### src/rtl/stack_sequencer_if.sv
// Bundles the request, data-memory and response handshakes of stack_sequencer.
// The sequencer connects through the slave modport; the core/memory side uses master.
interface stack_sequencer_if #(
   parameter int ADDR_W = 32
);
   // Handshakes: a request is taken on a rising edge where req_valid && req_ready;
   // a memory access is in flight while mem_en is high and completes on a rising edge
   // with mem_ack high; a response is consumed on a rising edge where
   // resp_valid && resp_ready. All payloads hold steady while their valid is pending.
   logic              req_valid;
   logic [2:0]        req_op;
   logic [ADDR_W-1:0] req_data;
   logic              req_ready;
   logic              mem_en;
   logic              mem_we;
   logic [ADDR_W-1:0] mem_addr;
   logic [ADDR_W-1:0] mem_wdata;
   logic              mem_ack;
   logic [ADDR_W-1:0] mem_rdata;
   logic              resp_valid;
   logic              resp_ready;
   logic [ADDR_W-1:0] resp_data;
   logic              resp_err;

   modport slave (
      input  req_valid, req_op, req_data, mem_ack, mem_rdata, resp_ready,
      output req_ready, mem_en, mem_we, mem_addr, mem_wdata,
             resp_valid, resp_data, resp_err
   );

   modport master (
      output req_valid, req_op, req_data, mem_ack, mem_rdata, resp_ready,
      input  req_ready, mem_en, mem_we, mem_addr, mem_wdata,
             resp_valid, resp_data, resp_err
   );
endinterface

### src/rtl/stack_sequencer.sv
// PUSH/POP/CALL/RET sequencer that owns SP and drives a handshaked data-memory port.
// Define SP_BOUNDS_CHECK_EN to abort overflowing/underflowing ops instead of wrapping SP.
module stack_sequencer #(
   parameter int                ADDR_W   = 32,
   parameter logic [ADDR_W-1:0] SP_RESET = ADDR_W'(1023),
   parameter logic [ADDR_W-1:0] SP_LIMIT = '0
) (
   input  logic              clk,
   input  logic              rst,
   stack_sequencer_if.slave  bus,
   output logic [ADDR_W-1:0] sp,
   output logic [3:0]        dbg   // {sp at limit, sp at empty, state}
);

   localparam logic [1:0] S_IDLE = 2'd0;
   localparam logic [1:0] S_MEM  = 2'd1;
   localparam logic [1:0] S_RESP = 2'd2;

   localparam logic [2:0] OP_PUSH = 3'b001;
   localparam logic [2:0] OP_POP  = 3'b010;
   localparam logic [2:0] OP_CALL = 3'b011;
   localparam logic [2:0] OP_RET  = 3'b100;

   logic [1:0] state;
   logic       op_legal;
   logic       op_write;
   logic       at_limit;
   logic       at_empty;
   logic       bound_err;
   logic       req_err;

   assign op_legal = (bus.req_op == OP_PUSH) || (bus.req_op == OP_POP) ||
                     (bus.req_op == OP_CALL) || (bus.req_op == OP_RET);
   assign op_write = (bus.req_op == OP_PUSH) || (bus.req_op == OP_CALL);
   assign at_limit = (sp == SP_LIMIT);
   assign at_empty = (sp == SP_RESET);

`ifdef SP_BOUNDS_CHECK_EN
   assign bound_err = op_write ? at_limit : at_empty;
`else
   assign bound_err = 1'b0;
`endif

   assign req_err       = !op_legal || bound_err;
   assign bus.req_ready = (state == S_IDLE);
   assign dbg           = {at_limit, at_empty, state};

   always_ff @(posedge clk or posedge rst) begin
      if (rst) begin
         state          <= S_IDLE;
         sp             <= SP_RESET;
         bus.mem_en     <= 1'b0;
         bus.mem_we     <= 1'b0;
         bus.mem_addr   <= '0;
         bus.mem_wdata  <= '0;
         bus.resp_valid <= 1'b0;
         bus.resp_data  <= '0;
         bus.resp_err   <= 1'b0;
      end else begin
         case (state)
            S_IDLE: begin
               if (bus.req_valid) begin
                  if (req_err) begin
                     state          <= S_RESP;
                     bus.resp_valid <= 1'b1;
                     bus.resp_err   <= 1'b1;
                  end else begin
                     // The op and its data live on in mem_we/mem_wdata from here on.
                     state         <= S_MEM;
                     bus.mem_en    <= 1'b1;
                     bus.mem_we    <= op_write;
                     bus.mem_addr  <= op_write ? sp - 1'b1 : sp;
                     bus.mem_wdata <= op_write ? bus.req_data : '0;
                  end
               end
            end
            S_MEM: begin
               if (bus.mem_ack) begin
                  state          <= S_RESP;
                  bus.mem_en     <= 1'b0;
                  bus.resp_valid <= 1'b1;
                  if (bus.mem_we) begin
                     sp <= sp - 1'b1;
                  end else begin
                     sp            <= sp + 1'b1;
                     bus.resp_data <= bus.mem_rdata;
                  end
               end
            end
            S_RESP: begin
               if (bus.resp_ready) begin
                  state          <= S_IDLE;
                  bus.resp_valid <= 1'b0;
                  bus.resp_err   <= 1'b0;
                  bus.resp_data  <= '0;
               end
            end
            default: state <= S_IDLE;
         endcase
      end
   end

endmodule

### src/flat_wrapper.sv
// flat-port wrapper written by rule: the top's interface ports become plain ports
module stack_sequencer_flat 
#(
   parameter int                ADDR_W   = 32,
   parameter logic [ADDR_W-1:0] SP_RESET = ADDR_W'(1023),
   parameter logic [ADDR_W-1:0] SP_LIMIT = '0
)
  (clk, rst, sp, dbg, bus_req_valid, bus_req_op, bus_req_data, bus_mem_ack, bus_mem_rdata, bus_resp_ready, bus_req_ready, bus_mem_en, bus_mem_we, bus_mem_addr, bus_mem_wdata, bus_resp_valid, bus_resp_data, bus_resp_err);
  stack_sequencer_if #(.ADDR_W(ADDR_W)) bus_i ();
  input  logic clk;
  input  logic rst;
  output logic [ADDR_W-1:0] sp;
  output logic [3:0] dbg;
  input wire logic [$bits(bus_i.req_valid)-1:0] bus_req_valid;
  input wire logic [$bits(bus_i.req_op)-1:0] bus_req_op;
  input wire logic [$bits(bus_i.req_data)-1:0] bus_req_data;
  input wire logic [$bits(bus_i.mem_ack)-1:0] bus_mem_ack;
  input wire logic [$bits(bus_i.mem_rdata)-1:0] bus_mem_rdata;
  input wire logic [$bits(bus_i.resp_ready)-1:0] bus_resp_ready;
  output wire logic [$bits(bus_i.req_ready)-1:0] bus_req_ready;
  output wire logic [$bits(bus_i.mem_en)-1:0] bus_mem_en;
  output wire logic [$bits(bus_i.mem_we)-1:0] bus_mem_we;
  output wire logic [$bits(bus_i.mem_addr)-1:0] bus_mem_addr;
  output wire logic [$bits(bus_i.mem_wdata)-1:0] bus_mem_wdata;
  output wire logic [$bits(bus_i.resp_valid)-1:0] bus_resp_valid;
  output wire logic [$bits(bus_i.resp_data)-1:0] bus_resp_data;
  output wire logic [$bits(bus_i.resp_err)-1:0] bus_resp_err;
  assign bus_i.req_valid = bus_req_valid;
  assign bus_i.req_op = bus_req_op;
  assign bus_i.req_data = bus_req_data;
  assign bus_i.mem_ack = bus_mem_ack;
  assign bus_i.mem_rdata = bus_mem_rdata;
  assign bus_i.resp_ready = bus_resp_ready;
  assign bus_req_ready = bus_i.req_ready;
  assign bus_mem_en = bus_i.mem_en;
  assign bus_mem_we = bus_i.mem_we;
  assign bus_mem_addr = bus_i.mem_addr;
  assign bus_mem_wdata = bus_i.mem_wdata;
  assign bus_resp_valid = bus_i.resp_valid;
  assign bus_resp_data = bus_i.resp_data;
  assign bus_resp_err = bus_i.resp_err;
  stack_sequencer #(.ADDR_W(ADDR_W), .SP_RESET(SP_RESET), .SP_LIMIT(SP_LIMIT)) u_core (.clk(clk), .rst(rst), .bus(bus_i), .sp(sp), .dbg(dbg));
endmodule
### config.mk
export PLATFORM = asap7
export DESIGN_NAME = stack_sequencer_flat
export DESIGN_NICKNAME = d
export VERILOG_FILES = /design/src/rtl/stack_sequencer_if.sv /design/src/rtl/stack_sequencer.sv /design/src/flat_wrapper.sv
export SDC_FILE = /design/constraint.sdc
export NUM_CORES = 1
export LEC_CHECK = 0
export ABC_AREA = 0
export BUFFER_PORTS_ARGS = -buffer_cell BUFx3_ASAP7_75t_R
export CORE_UTILIZATION = 55
export CORNER = WC
export DETAILED_ROUTE_END_ITERATION = 16
export GPL_TIMING_DRIVEN = 0
export PLACE_DENSITY = 0.84
export REMOVE_ABC_BUFFERS = 1
export SETUP_SLACK_MARGIN = 10.0
export SLEW_MARGIN = 20
export SYNTH_ARGS = -nofsm -noshare
export SYNTH_HDL_FRONTEND = slang
export SYNTH_SLANG_ARGS = --single-unit
### constraint.sdc
# times in ps, capacitances in fF
create_clock -name clk -period 1340 [get_ports clk]
set_input_delay 268 -clock clk [delete_from_list [all_inputs] [get_ports clk]]
set_output_delay 268 -clock clk [all_outputs]
set_load 3 [all_outputs]
# [Word-level counts from Yosys, hierarchy flattened]
# Cells that the tools add are included.
[op_classes] shifts=0 n_mul=0 eq_ne=13 magnitude_cmp=0 mux=22 bitwise_logic=0 n_reduce_logical=17 addsub=2 div_mod_pow=0
[ops] operator="$mux 32" n=6
[ops] operator="$pmux 32 s2" n=1
[ops] operator="$add 32x1->32 const B" n=1
[ops] operator="$eq 32x10->1 const B" n=1
[ops] operator="$logic_not 32->1" n=1
[ops] operator="$sub 32x1->32 const B" n=1
[ops] operator="$reduce_and 4->1" n=3
[ops] operator="$ne 2x2->1 const B" n=5
[ops] operator="$mux 2" n=4
[ops] operator="$mux 1" n=7
[ops] operator="$eq 3x2->1 const B" n=2
[ops] operator="$pmux 2 s3" n=1
[ops] operator="$reduce_and 3->1" n=2
[ops] operator="$reduce_bool 2->1" n=3
[ops] operator="$reduce_and 5->1" n=1
[ops] operator="$logic_or 1x1->1" n=4
[ops] operator="$pmux 1 s2" n=2
[ops] operator="$eq 3x1->1 const B" n=1
[ops] operator="$eq 3x3->1 const B" n=1
[ops] operator="$pmux 1 s3" n=1
[ops] operator="$reduce_bool 3->1" n=1
[ops] operator="$eq 2x1->1 const B" n=1
[ops] operator="$eq 2x2->1 const B" n=1
[ops] operator="$logic_not 2->1" n=1
[ops] operator="other kinds (2)" n=2
[totals] latch_bits=0 ff_bits=134 output_inout_bits=137 mem_count=0 input_bits=72 mem_bits_rw=0 rom_bits=0

# [Depth between registers and ports, before layout]
# Gate-level depths: netlist (run 1).
[logic_depth] depth_word=7 depth_mapped=8

# [Worst setup path after synthesis (run 1)]
# No wires, ideal clock.
[synth_timing] kind="reg-to-output" from="register u_core.sp[0]" to="output dbg[3]" path_buffers=3 path_slack_ps=668.7 stages_incl_launch_ff=8 arrival_ps=403.3 path_cell_list="DFFASRHQNx1 > BUFx3 > AND4x2 > AND4x1 > BUFx2 > AND2x2 > AND3x1 > BUFx2"
[synth_between] elab_chain_cells=1
[synth_rtl] item="start: declaration" line_no="stack_sequencer.sv:11" rtl="output logic [ADDR_W-1:0] sp,"
[synth_rtl] item="start signal: assignment" line_no="stack_sequencer.sv:83" rtl="sp <= sp - 1'b1;"
[synth_rtl] item="start signal: assignment" line_no="stack_sequencer.sv:85" rtl="sp <= sp + 1'b1;"
[synth_rtl] item="$logic_not 32->1" line_no="stack_sequencer.sv:35" rtl="assign at_limit = (sp == SP_LIMIT);"
[synth_rtl] item="end: declaration" line_no="flat_wrapper.sv:13" rtl="output logic [3:0] dbg;"
# No other way between the ends.

# [Worst setup path in the final report (run 1)]
# Ends and elaborated chain as after synthesis.

==> results, run 1 <==
- The flow ran to the end, and the final reports show no timing, DRC or antenna violations.
- Leaving out fill and tap cells, the most frequent cell in the layout is BUFx3.
- The startpoint identified for the worst register-to-register timing path is u_core.sp[0]$_DFFE_PP1P_.
- The data arrival time of the worst path is 641 ps.
- The H-tree was split into 4 levels.
- DFFASRHQNx1 takes more of the synthesized area than any other cell.
- The number of core rows is ~50.
- In the synthesized netlist the dominant register cell turns out to be DFFASRHQNx1.
- The share of synthesized flip-flops with an asynchronous set or reset is between 90% and 100%.
- The area of all placed cells without fillers is 140 um^2.
- Counting flops and latches in the post-synthesis netlist gives between 100 and 150.
- The maximum clock path buffer count is 2.
- The die is 16.1 um wide.
- The number of buffers inserted by hold repair at cts is 0.
- For this run, the number of Yosys warnings is 1.
- The post-CTS setup-driven buffer insertion count is 0.
- The top achievable clock speed is ~1.1 GHz.
- The reg2reg setup slack is 714 ps.
- The repair_antennas step left the layout with diodes totalling 0.
- Buffers placed on the I/O ports in this run total approximately 210.
- The category of the worst setup path capture point is a primary output.
- In the layout the commonest cells are BUFx3, INVx1, DFFASRHQNx1, TIEHIx1, AO21x1.
- For this run, the total global-route usage over all layers was measured as about an eighth.
- Clock-pin slew was measured on the worst setup and hold paths at ~24 ps.
- Power spread over the standard cell area amounts to around 3200 nW/um^2.
- CTS placed an instance of BUFx4 at the clock tree root.
- The worst slew margin relative to its limit is a little under a third.
- The cell count of the worst reg-to-reg path is 7.
- In this run the critical register-to-register path is captured at u_core.sp[26]$_DFFE_PP0P_.
- The fraction of layout instances using a drive strength above 1 is around a third.
- The worst setup path is launched from a flop.
- The total overflow left after global routing is 0.
- The aggregate routed wire length is between 2000 and 3000 um.
- In this run, the number of DRC markers left after iteration 0 of detailed routing was roughly 160.
- The peak supply drop is around 1.1 mV.
- In this run the worst hold path is classified as flop to flop.
- The largest fanout on the critical path is 14.
- The via density per instance is about 7.1.
- In this run the worst setup path terminates at dbg[3].
- The number of global-route vias before repair came to between 7,000 and 8,000.
- Max-cap violations in this run came to 0.
- The first global-routing pass estimated just over 4000 um of wire.
- STA puts the critical path data required time at between 1000 and 1500 ps.
- The minimum clock period after layout is slightly above 900 ps.
- The synthesized area divided by synthesized cell count is about 0.14 um^2.
- The TritonCTS buffer count is 17.
- Setup repair after global routing left no endpoint under its margin.
- The share of the clock period used by the worst path after layout is between 60% and 70%.
- The HPWL reported at the end of detailed placement is 1890 um.
- The total cell area at the placement stage is 135 um^2.
- After floorplanning, the core was sized to cover 193 um^2.
- Excluding fillers, the count of instances in the completed layout stands at ~1,200.
- After synthesis, the netlist uses 43 different library cells.
- Dividing the detail-routed wire length by the instance count gives roughly 2.1 um.
- The pin count of the biggest net entering global routing is 34.
- The number of cells upsized or downsized after cts is 0.
- The length of the first detailed-routing pass in iterations is 4.
- The worst hold-check slack is slightly above 80 ps.
- The final route contains 8,541 vias.
- The critical path is of the flop to primary output type.
- The cell count after synthesis is about 770.
- Once the floorplan was initialized, standard cells occupied between 50% and 60% of the core.
- Before CTS, the worst setup slack after placement is 571 ps.
- The share of the yosys chip area belonging to registers is approximately 47%.
- The count of nets left with antenna violations once routing finished came out at 0.
- The die covers between 200 and 300 um^2.
- The fraction of synthesized cell area taken by the top area cell type is 46.6%.
- The global placement routability congestion is between 0.5 and 0.6.
- The later-pin clock latency in the skew report is about 120 ps.
- The boundary pin count is 209.
- The sink count of the clock tree is 134.
- The number of hold violations in the final report is 0.
- The remaining routing DRC violations is 0.
- The placed instance count is about 1,200.
- The count of final max-slew check failures came to 0.
- From bottom edge to top edge, the die measures between 15 and 20 um.
- The final-report setup violation count is 0.
- The clock tree skew after final layout is between 8 and 9 ps.
- The static power due to leakage is 1.57 uW.
- In the final design database the tool counted about 1,200 nets.
- Setup total negative slack on the finished layout was measured at 0 ps.
- For the pin with the worst max-slew slack, the measured transition is between 200 and 250 ps.
- TritonCTS built the clock tree.
- The final critical-path setup slack is ~430 ps.
- Relative to the synthesized area, the layout overhead comes to 27.9%.
- The cell area after synthesis is around 110 um^2.
- Sorting the synthesized cells by area gives the leading types as DFFASRHQNx1, XNOR2x2, AO21x1.
- The critical path starts at u_core.sp[0]$_DFFE_PP1P_.
metal layers:
layer	wire length, um	track usage, %	up-vias	share of wire [%]
M1	-	-	3075	-
M2	863	27.7	4600	34
M3	1200	22.8	752	47
M4	378	4.55	114	15
M5	100	3.59	0	3.9
M6	0	0	0	0
M7	0	0	-	0
how the worst min path moves through the flow:
stage	endpoint	startpoint	cells after the start	slack (ps)
4_1_cts	u_core.bus.mem_addr[13]$_DFFE_PP0P_	u_core.bus.mem_addr[13]$_DFFE_PP0P_	1	83
2_1_floorplan	u_core.bus.mem_addr[10]$_DFFE_PP0P_	u_core.bus.mem_addr[10]$_DFFE_PP0P_	1	79
3_5_place_dp	u_core.bus.mem_addr[13]$_DFFE_PP0P_	u_core.bus.mem_addr[13]$_DFFE_PP0P_	1	83
3_3_place_gp	u_core.bus.mem_addr[8]$_DFFE_PP0P_	u_core.bus.mem_addr[8]$_DFFE_PP0P_	1	82
5_1_grt	u_core.bus.mem_addr[13]$_DFFE_PP0P_	u_core.bus.mem_addr[13]$_DFFE_PP0P_	1	86
6_report	u_core.bus.mem_addr[13]$_DFFE_PP0P_	u_core.bus.mem_addr[13]$_DFFE_PP0P_	1	83
Yosys cell counts (2+ instances only):
cell and count:
BUFx6f 4, OR2x4 2, OAI21x1 7, OA211x2 5
AND4x2 2, OA22x2 2, XNOR2x2 54, DFFASRHQNx1 134
AO32x1 4, OA21x2 7, BUFx2 50, OR3x1 17
AOI221x1 2, AOI211x1 2, NOR2x1 14, AND3x1 70
AND2x2 38, AOI21x1 6, OR4x1 7, OR5x1 5
BUFx5 3, NOR3x1 4, OR2x2 3, AO21x1 79
INVx1 142, OR4x2 2, AND5x1 12, BUFx4f 6
AO22x1 33, NAND2x1 9, NAND3x1 3, AND4x1 34
cells by family (layout without fill, tap and decap cells):
family / Yosys count / count (layout) / synth area share, %
simple gates: 225 / 225 / 19.7
buf+inv: 207 / 406 / 10.7
compound gates: 150 / 150 / 14.8
flops: 134 / 134 / 46.6
xor+xnor: 56 / 56 / 8.25
other cells: 1 / 134 / 0.0401
final cells by class:
class                           count  area [um^2]
Tie cell                          134         5.86
Clock inverter                     14         1.47
Inverter                          143         6.33
Clock buffer                       17         3.37
Fill cell                         995         53.8
Multi-Input combinational cell    431         46.6
Timing Repair Buffer              232         22.1
Sequential cell                   134         50.8
Tap cell                          102         2.97
state kept, by name, indices dropped and copies added (netlist names):
signal and flops:
u_core.bus.mem_wdata 32, u_core.sp 32, u_core.bus.resp_valid 1, u_core.bus.mem_addr 32, u_core.bus.mem_en 1, u_core.state 2
u_core.bus.mem_we 1, u_core.bus.resp_err 1, u_core.bus.resp_data 32
critical path, cell delays in order, from the launching register on:
cell and delay [ps]:
DFFASRHQNx1 144, AND4x2 115, AND4x1 127, AND2x2 55, AND3x1 39, BUFx3 33
power by group:
group,switching [uW],total (uW),internal [uW],leakage [uW]
clock network,40.3,85.9,45.5,0.0902
logic,109,211,101,1.17
registers,21.2,153,132,0.310
total,170,450,278,1.57
stage by stage:
step / total power [uW] / util, %
after CTS: 451 / 72.2
after global routing: 464 / 72.2
final: 450 / 72.2
after global placement: 358 / 67.6
after detailed placement: 365 / 69.7
after floorplan: 286 / -
Note: power is estimated with default switching activity, not from simulation.
==> run 2, diff against run 1 <==
- CORE_UTILIZATION: 55 -> 50
- PLACE_DENSITY: 0.84 -> 0.81
- clock period: 1340 -> 730 ps (I/O delays scaled with it)
==> results, run 2 (same netlist as run 1, synthesis figures left out) <==
- The reg2reg setup slack came to 102 ps (-612 ps).
- The HPWL reported at the end of detailed placement is 1940 um (+2.9%).
- The boundary pin count is 209 (unchanged).
- The most common cell after layout, fill and taps aside is BUFx3.
- The remaining routing DRC violations is 0 (unchanged).
- Setup repair after global routing left no endpoint under its margin.
- Of the available clock period, the critical path in the final layout requires 95.2%.
- The number of port buffers is 208 (unchanged).
- The worst-margin pin slew was 220 ps (-2.26 ps).
- The beginning of the worst register-to-register path is u_core.sp[1]$_DFFE_PP1P_.
- The number of hold violations in the final report is 0 (unchanged).
- The via density per instance is 6.99 (-1.2%).
- Static timing analysis puts the maximum clock frequency at 1.44 GHz.
- Relative to the synthesized area, the layout overhead comes to 29.6%.
- The count of routing violations after the opening detailed-route iteration came to 174 (+12%).
- The minimum clock period after layout is about 700 ps.
- The post-route non-filler standard cell count is 1,229 (+1.8%).
- The number of core rows was 54 (+5.9%).
- The termination of the worst setup path is dbg[2].
- The TritonCTS clock tree is built.
- The count of fill cells added during filler insertion was 1,100 (+11%).
- In the layout the commonest cells are BUFx3, INVx1, DFFASRHQNx1, TIEHIx1, AO21x1.
- The number of vias in the routed layout is 8,591 (+0.59%).
- The critical path's largest stage delay is 132 ps (-12 ps).
- The max-capacitance violation count is 0 (unchanged).
- The cell count of the worst reg-to-reg path was 8 (+1).
- The global router's overall resource usage is 11.0% (-0.87 points).
- The critical path launch point type is a flop.
- The placed instance count is 1,184 (+0.68%).
- The remaining global-route overflow came to 0 (unchanged).
- The slowest stage of the critical path is the DFFASRHQNx1 cell.
- The static power due to leakage is 1.61 uW (+2.3%).
- The clock tree skew after final layout is 8.86 ps (+0.546 ps).
- The later-pin clock latency in the skew report was 125 ps (about the same).
- Walking the worst path, the cells encountered are AND4x1 -> AND4x1 -> AND4x1 -> BUFx3.
- The vertical die dimension was 16.8 um (+4.3%).
- The most numerous cell on the critical path is AND4x1.
- The area inside the core boundary was 215 um^2 (+11%).
- The end of the worst register-to-register path is u_core.sp[26]$_DFFE_PP0P_.
- The length of the first detailed-routing pass in iterations came to 4 (unchanged).
- The number of global-route vias before repair came to 7,624 (-1.0%).
- The horizontal die dimension was 16.8 um (+4.3%).
- The power density of the placed cells is 5920 nW/um^2 (+84%).
- The number of antenna repair diodes is 0 (unchanged).
- The cell at the root of the clock tree is BUFx4.
- The CTS H-tree depth came to 4 (unchanged).
- The post-CTS clock slew at the launch and capture registers of the worst setup and hold paths was 25 ps (about the same).
- The worst setup path is of the flop to primary output kind.
- The M4 routed wirelength is 348 um (-7.9%).
- The die area was 281 um^2 (+8.7%).
- The category of the worst setup path capture point is a primary output.
- The required time reported for the critical path endpoint came to 584 ps (-488 ps).
- The count of final max-slew check failures came to 0 (unchanged).
- The final-report setup violation count is 0 (unchanged).
- The flow ran to the end, and the final reports show no timing, DRC or antenna violations.
- The sink count of the clock tree was 134 (unchanged).
- The path class of the tightest hold or removal check is primary input to async pin.
- The number of nets in the layout is 1,181 (+1.4%).
- The worst slew margin relative to its limit is 31.4% (+0.71 points).
- The wire length per cell after detailed routing is 2.12 um (+0.72%).
- The data arrival time of the worst path came to 549 ps (-92 ps).
- The peak supply drop is 2.24 mV (+110%).
- The aggregate routed wire length came to 2610 um (+2.6%).
- The fraction of layout instances using a drive strength above 1 was 36.0% (+1.0 points).
- The wire length on M3 is 1220 um (+1.6%).
- The total cell area at the placement stage is 135 um^2 (+0.30%).
- The post-route antenna net violation count is 0 (unchanged).
- The pin count of the biggest net entering global routing was 34 (unchanged).
- The global-route wire length before repair is 3970 um (-1.3%).
- Tracing the worst setup path back leads to its startpoint at u_core.sp[19]$_DFFE_PP0P_.
- The TritonCTS buffer count is 17 (unchanged).
- The starting utilization of the core area is 50.8% (-5.7 points).
- The wire length the detailed router placed on M2 is 938 um (+8.7%).
- The global placement routability congestion is 0.550 (-1.2%).
- The maximum clock path buffer count is 2 (unchanged).
- The largest fanout on the critical path is 10 (-4).
- The area of all placed cells without fillers is 141 um^2 (+1.4%).
run 2: cell count changes in the layout (fill, tap and decap cells not counted), sizes merged:
cell,before,now
BUF,249,267
CKINVDC,1,2
INV,156,153
run 2: cell type report:
type | count | area, um^2 | area share, %
clock inverters | 12 | 1.55 | 1.09
flip-flops and latches | 134 | 50.8 | 35.9
repair buffers | 248 | 23.3 | 16.5
tie cells | 134 | 5.86 | 4.14
inverters | 143 | 6.33 | 4.47
clock buffers | 19 | 3.78 | 2.67
multi-input cells | 431 | 46.6 | 33.0
well taps | 108 | 3.15 | 2.23
run 2: per-layer routing:
layer | share of wire (%) | vias up | global-route usage, %
M7 | 0 | - | 0
M6 | 0 | 0 | 0
M5 | 3.9 | 0 | 3.00
M4 | 13 | 120 | 3.88
M3 | 47 | 734 | 21.2
M2 | 36 | 4630 | 26.3
M1 | - | 3107 | -
run 2: worst max-delay path: cells and delay by family (launching register included):
family	cells	cell delay, ps
AND/OR/NAND/NOR	3	256
buffers and inverters	1	34
flip-flops	1	132
run 2: power breakdown:
group | total, uW | internal (uW) | switching [uW]
sequential | 275 | 242 | 33.0
clock | 166 | 91.8 | 74.1
combinational | 396 | 188 | 207
total | 837 | 521 | 314
run 2: how the worst min path moves through the flow:
stage,startpoint,to,slack [ps]
after global routing,rst,u_core.bus.mem_wdata[31]$_DFFE_PP0P_,24
after floorplan,u_core.bus.mem_addr[10]$_DFFE_PP0P_,u_core.bus.mem_addr[10]$_DFFE_PP0P_,79
after detailed placement,u_core.bus.mem_addr[13]$_DFFE_PP0P_,u_core.bus.mem_addr[13]$_DFFE_PP0P_,83
after CTS,rst,u_core.bus.mem_wdata[21]$_DFFE_PP0P_,31
final,rst,u_core.bus.mem_wdata[31]$_DFFE_PP0P_,33
after global placement,u_core.bus.mem_addr[8]$_DFFE_PP0P_,u_core.bus.mem_addr[8]$_DFFE_PP0P_,82
run 2: repair_timing:
action	in CTS	in global routing
endpoints found under the setup margin	1	2
setup buffers	5	9
pin swaps	2	0
resized for setup	1	0
hold buffers	0	0
gates cloned	0	0
run 2: per-stage QoR:
step	setup WS, ps	TNS [ps]	power (uW)	hold WS (ps)	util (%)
floorplan	-256	-12036	523	78.9	-
global placement	-520	-40746	656	82.4	60.9
detailed placement	85.4	0	670	82.6	62.8
CTS	17.3	0	838	30.7	65.5
global route	18.0	0	864	24.4	65.8
finish	34.9	0	837	32.9	65.8
==> run 3, diff against run 2 <==
- PLACE_DENSITY: 0.81 -> 0.79
==> results, run 3 (same netlist as run 1, synthesis figures left out) <==
- The global placement routability congestion is 0.558 (+1.5%).
- Leaving out fill and tap cells, the most frequent cell in the layout is BUFx3.
- The aggregate routed wire length was 2600 um (-0.42%).
- The final critical-path setup slack is 29.8 ps (-5.07 ps).
- The number of vias in the routed layout was 8,663 (+0.84%).
- The data arrival time of the worst path came to 554 ps (+5 ps).
- TritonCTS built the clock tree.
- The global router's overall resource usage is 11.0% (-0.040 points).
- The number of antenna repair diodes is 0 (unchanged).
- The post-route non-filler standard cell count came to 1,232 (+0.24%).
- The area of all placed cells without fillers is 142 um^2 (+0.69%).
- The number of buffers inserted by hold repair at cts was 0 (unchanged).
- The CTS H-tree depth was 4 (unchanged).
- The boundary pin count came to 209 (unchanged).
- In the layout the commonest cells are BUFx3, INVx1, DFFASRHQNx1, TIEHIx1, AO21x1.
- The flow ran to the end, and the final reports show no timing, DRC or antenna violations.
- Setup repair after global routing left no endpoint under its margin.
- The pin count of the biggest net entering global routing is 34 (unchanged).
- The number of global-route vias before repair is 7,515 (-1.4%).
- The sink count of the clock tree is 134 (unchanged).
- The HPWL reported at the end of detailed placement is 1900 um (-2.1%).
- The remaining global-route overflow is 0 (unchanged).
- The TritonCTS buffer count came to 17 (unchanged).
- The number of hold violations in the final report came to 0 (unchanged).
- The post-route antenna net violation count is 0 (unchanged).
- The post-CTS clock slew at the launch and capture registers of the worst setup and hold paths is 24 ps (about the same).
- The via density per instance was 7.03 (+0.59%).
- The clock tree skew after final layout is 8.89 ps (+0.0261 ps).
- The max-capacitance violation count was 0 (unchanged).
- The M4 routed wirelength was 334 um (-4.0%).
- The area inside the core boundary is 215 um^2 (unchanged).
- The number of core rows is 54 (unchanged).
- The number of port buffers is 208 (unchanged).
- The static power due to leakage was 1.63 uW (+1.0%).
- The length of the first detailed-routing pass in iterations was 4 (unchanged).
- The worst slew margin relative to its limit is 31.8% (+0.45 points).
- The largest fanout on the critical path came to 10 (unchanged).
- The worst setup slack before clock tree synthesis is 81.9 ps (-3.53 ps).
- The top achievable clock speed is 1.43 GHz (-0.72%).
- The count of final max-slew check failures is 0 (unchanged).
- The total cell area at the placement stage came to 135 um^2 (+0.19%).
- The maximum clock path buffer count is 2 (unchanged).
- The final-report setup violation count is 0 (unchanged).
- The global-route wire length before repair is 3990 um (+0.35%).
- The power density of the placed cells came to 5930 nW/um^2 (+0.22%).
- The fraction of layout instances using a drive strength above 1 came to 36.3% (+0.26 points).
- The vertical die dimension is 16.8 um (unchanged).
- The die area is 281 um^2 (unchanged).
- The placed instance count came to 1,185 (+0.084%).
- The cell at the root of the clock tree is BUFx4.
- The horizontal die dimension is 16.8 um (unchanged).
- The share of the clock period used by the worst path after layout is 95.9% (+0.69 points).
- The later-pin clock latency in the skew report is 125 ps (about the same).
- The number of nets in the layout came to 1,183 (+0.17%).
- The count of routing violations after the opening detailed-route iteration came to 234 (+34%).
- The peak supply drop is 2.11 mV (-6.2%).
- The minimum clock period after layout is 700 ps (+5.07 ps).
- The worst-margin pin slew is 218 ps (-1.44 ps).
- The category of the worst setup path capture point is a primary output.
- The wire length on M3 came to 1220 um (+0.33%).
- The critical setup path kind is flop to primary output.
- The critical path launch point type is a flop.
- In this run the worst hold path is classified as primary input to async pin.
- The final core utilization is 66.3% (+0.45 points).
- The remaining routing DRC violations came to 0 (unchanged).
- The required time reported for the critical path endpoint was 584 ps (about the same).
- The starting utilization of the core area is 50.8% (unchanged).
- The wire length the detailed router placed on M2 was 942 um (+0.43%).
- The layout overhead on the synthesized area is 30.5%.
- The wire length per cell after detailed routing was 2.11 um (-0.66%).
==> run 3: per-layer routing <==
metal  up-vias  track usage, %  part of all wire, %
M2        4729            26.6                   36
M7           -               0                    0
M4         122            3.85                   13
M1        3112               -                    -
M6           0          0.0668                0.039
M3         698            20.8                   47
M5           2            2.90                  3.7
==> run 3: report_power, final <==
group / switching, uW / total, uW / leakage [uW] / internal (uW)
Clock: 79.5 / 172 / 0.0997 / 92.2
Combinational: 208 / 399 / 1.22 / 190
Sequential: 31.6 / 274 / 0.310 / 242
==> run 3: path summary, 6_finish.rpt <==
path	slack [ps]	to	cells after the start	from
min	36	u_core.bus.mem_wdata[4]$_DFFE_PP0P_	2	rst
min in group clk	48	u_core.bus.mem_wdata[29]$_DFFE_PP0P_	2	bus_req_data[29]
max reg2reg	192	u_core.sp[23]$_DFFE_PP0P_	6	u_core.sp[0]$_DFFE_PP1P_
max	30	dbg[3]	5	u_core.sp[17]$_DFFE_PP0P_
min reg2reg	83	u_core.bus.mem_addr[13]$_DFFE_PP0P_	1	u_core.bus.mem_addr[13]$_DFFE_PP0P_
max in group asynchronous	523	u_core.sp[1]$_DFFE_PP1P_	4	rst
==> run 3: metrics by stage <==
stage	TNS [ps]	hold slack (ps)	total power, uW
floorplan	-12036	78.9	523
global placement	-41219	82.5	656
detailed placement	0	83.0	672
CTS	0	34.4	846
global route	0	30.8	872
finish	0	36.0	845
==> run 3: worst max-delay path, stage by stage (launching register included) <==
cell and delay (ps):
DFFASRHQNx1 138, AND4x1 94, AND3x1 77, AND2x2 47, AND3x1 38, BUFx3 33
==> run 3: area by class of cell <==
type                       instances  area [um^2]
clock inverter                    13         2.22
timing repair buffer             250         23.7
tie                              134         5.86
fill                            1162         72.5
clock buffer                      19         3.72
multi-input combinational        431         46.7
sequential                       134         50.8
tap                              108         3.15
inverter                         143         6.33
==> run 3: what timing repair did <==
item | CTS | global route
setup buffers | 5 | 10
pin swaps | 1 | 1
setup endpoints to repair | 1 | 2
gates resized for setup | 1 | 1
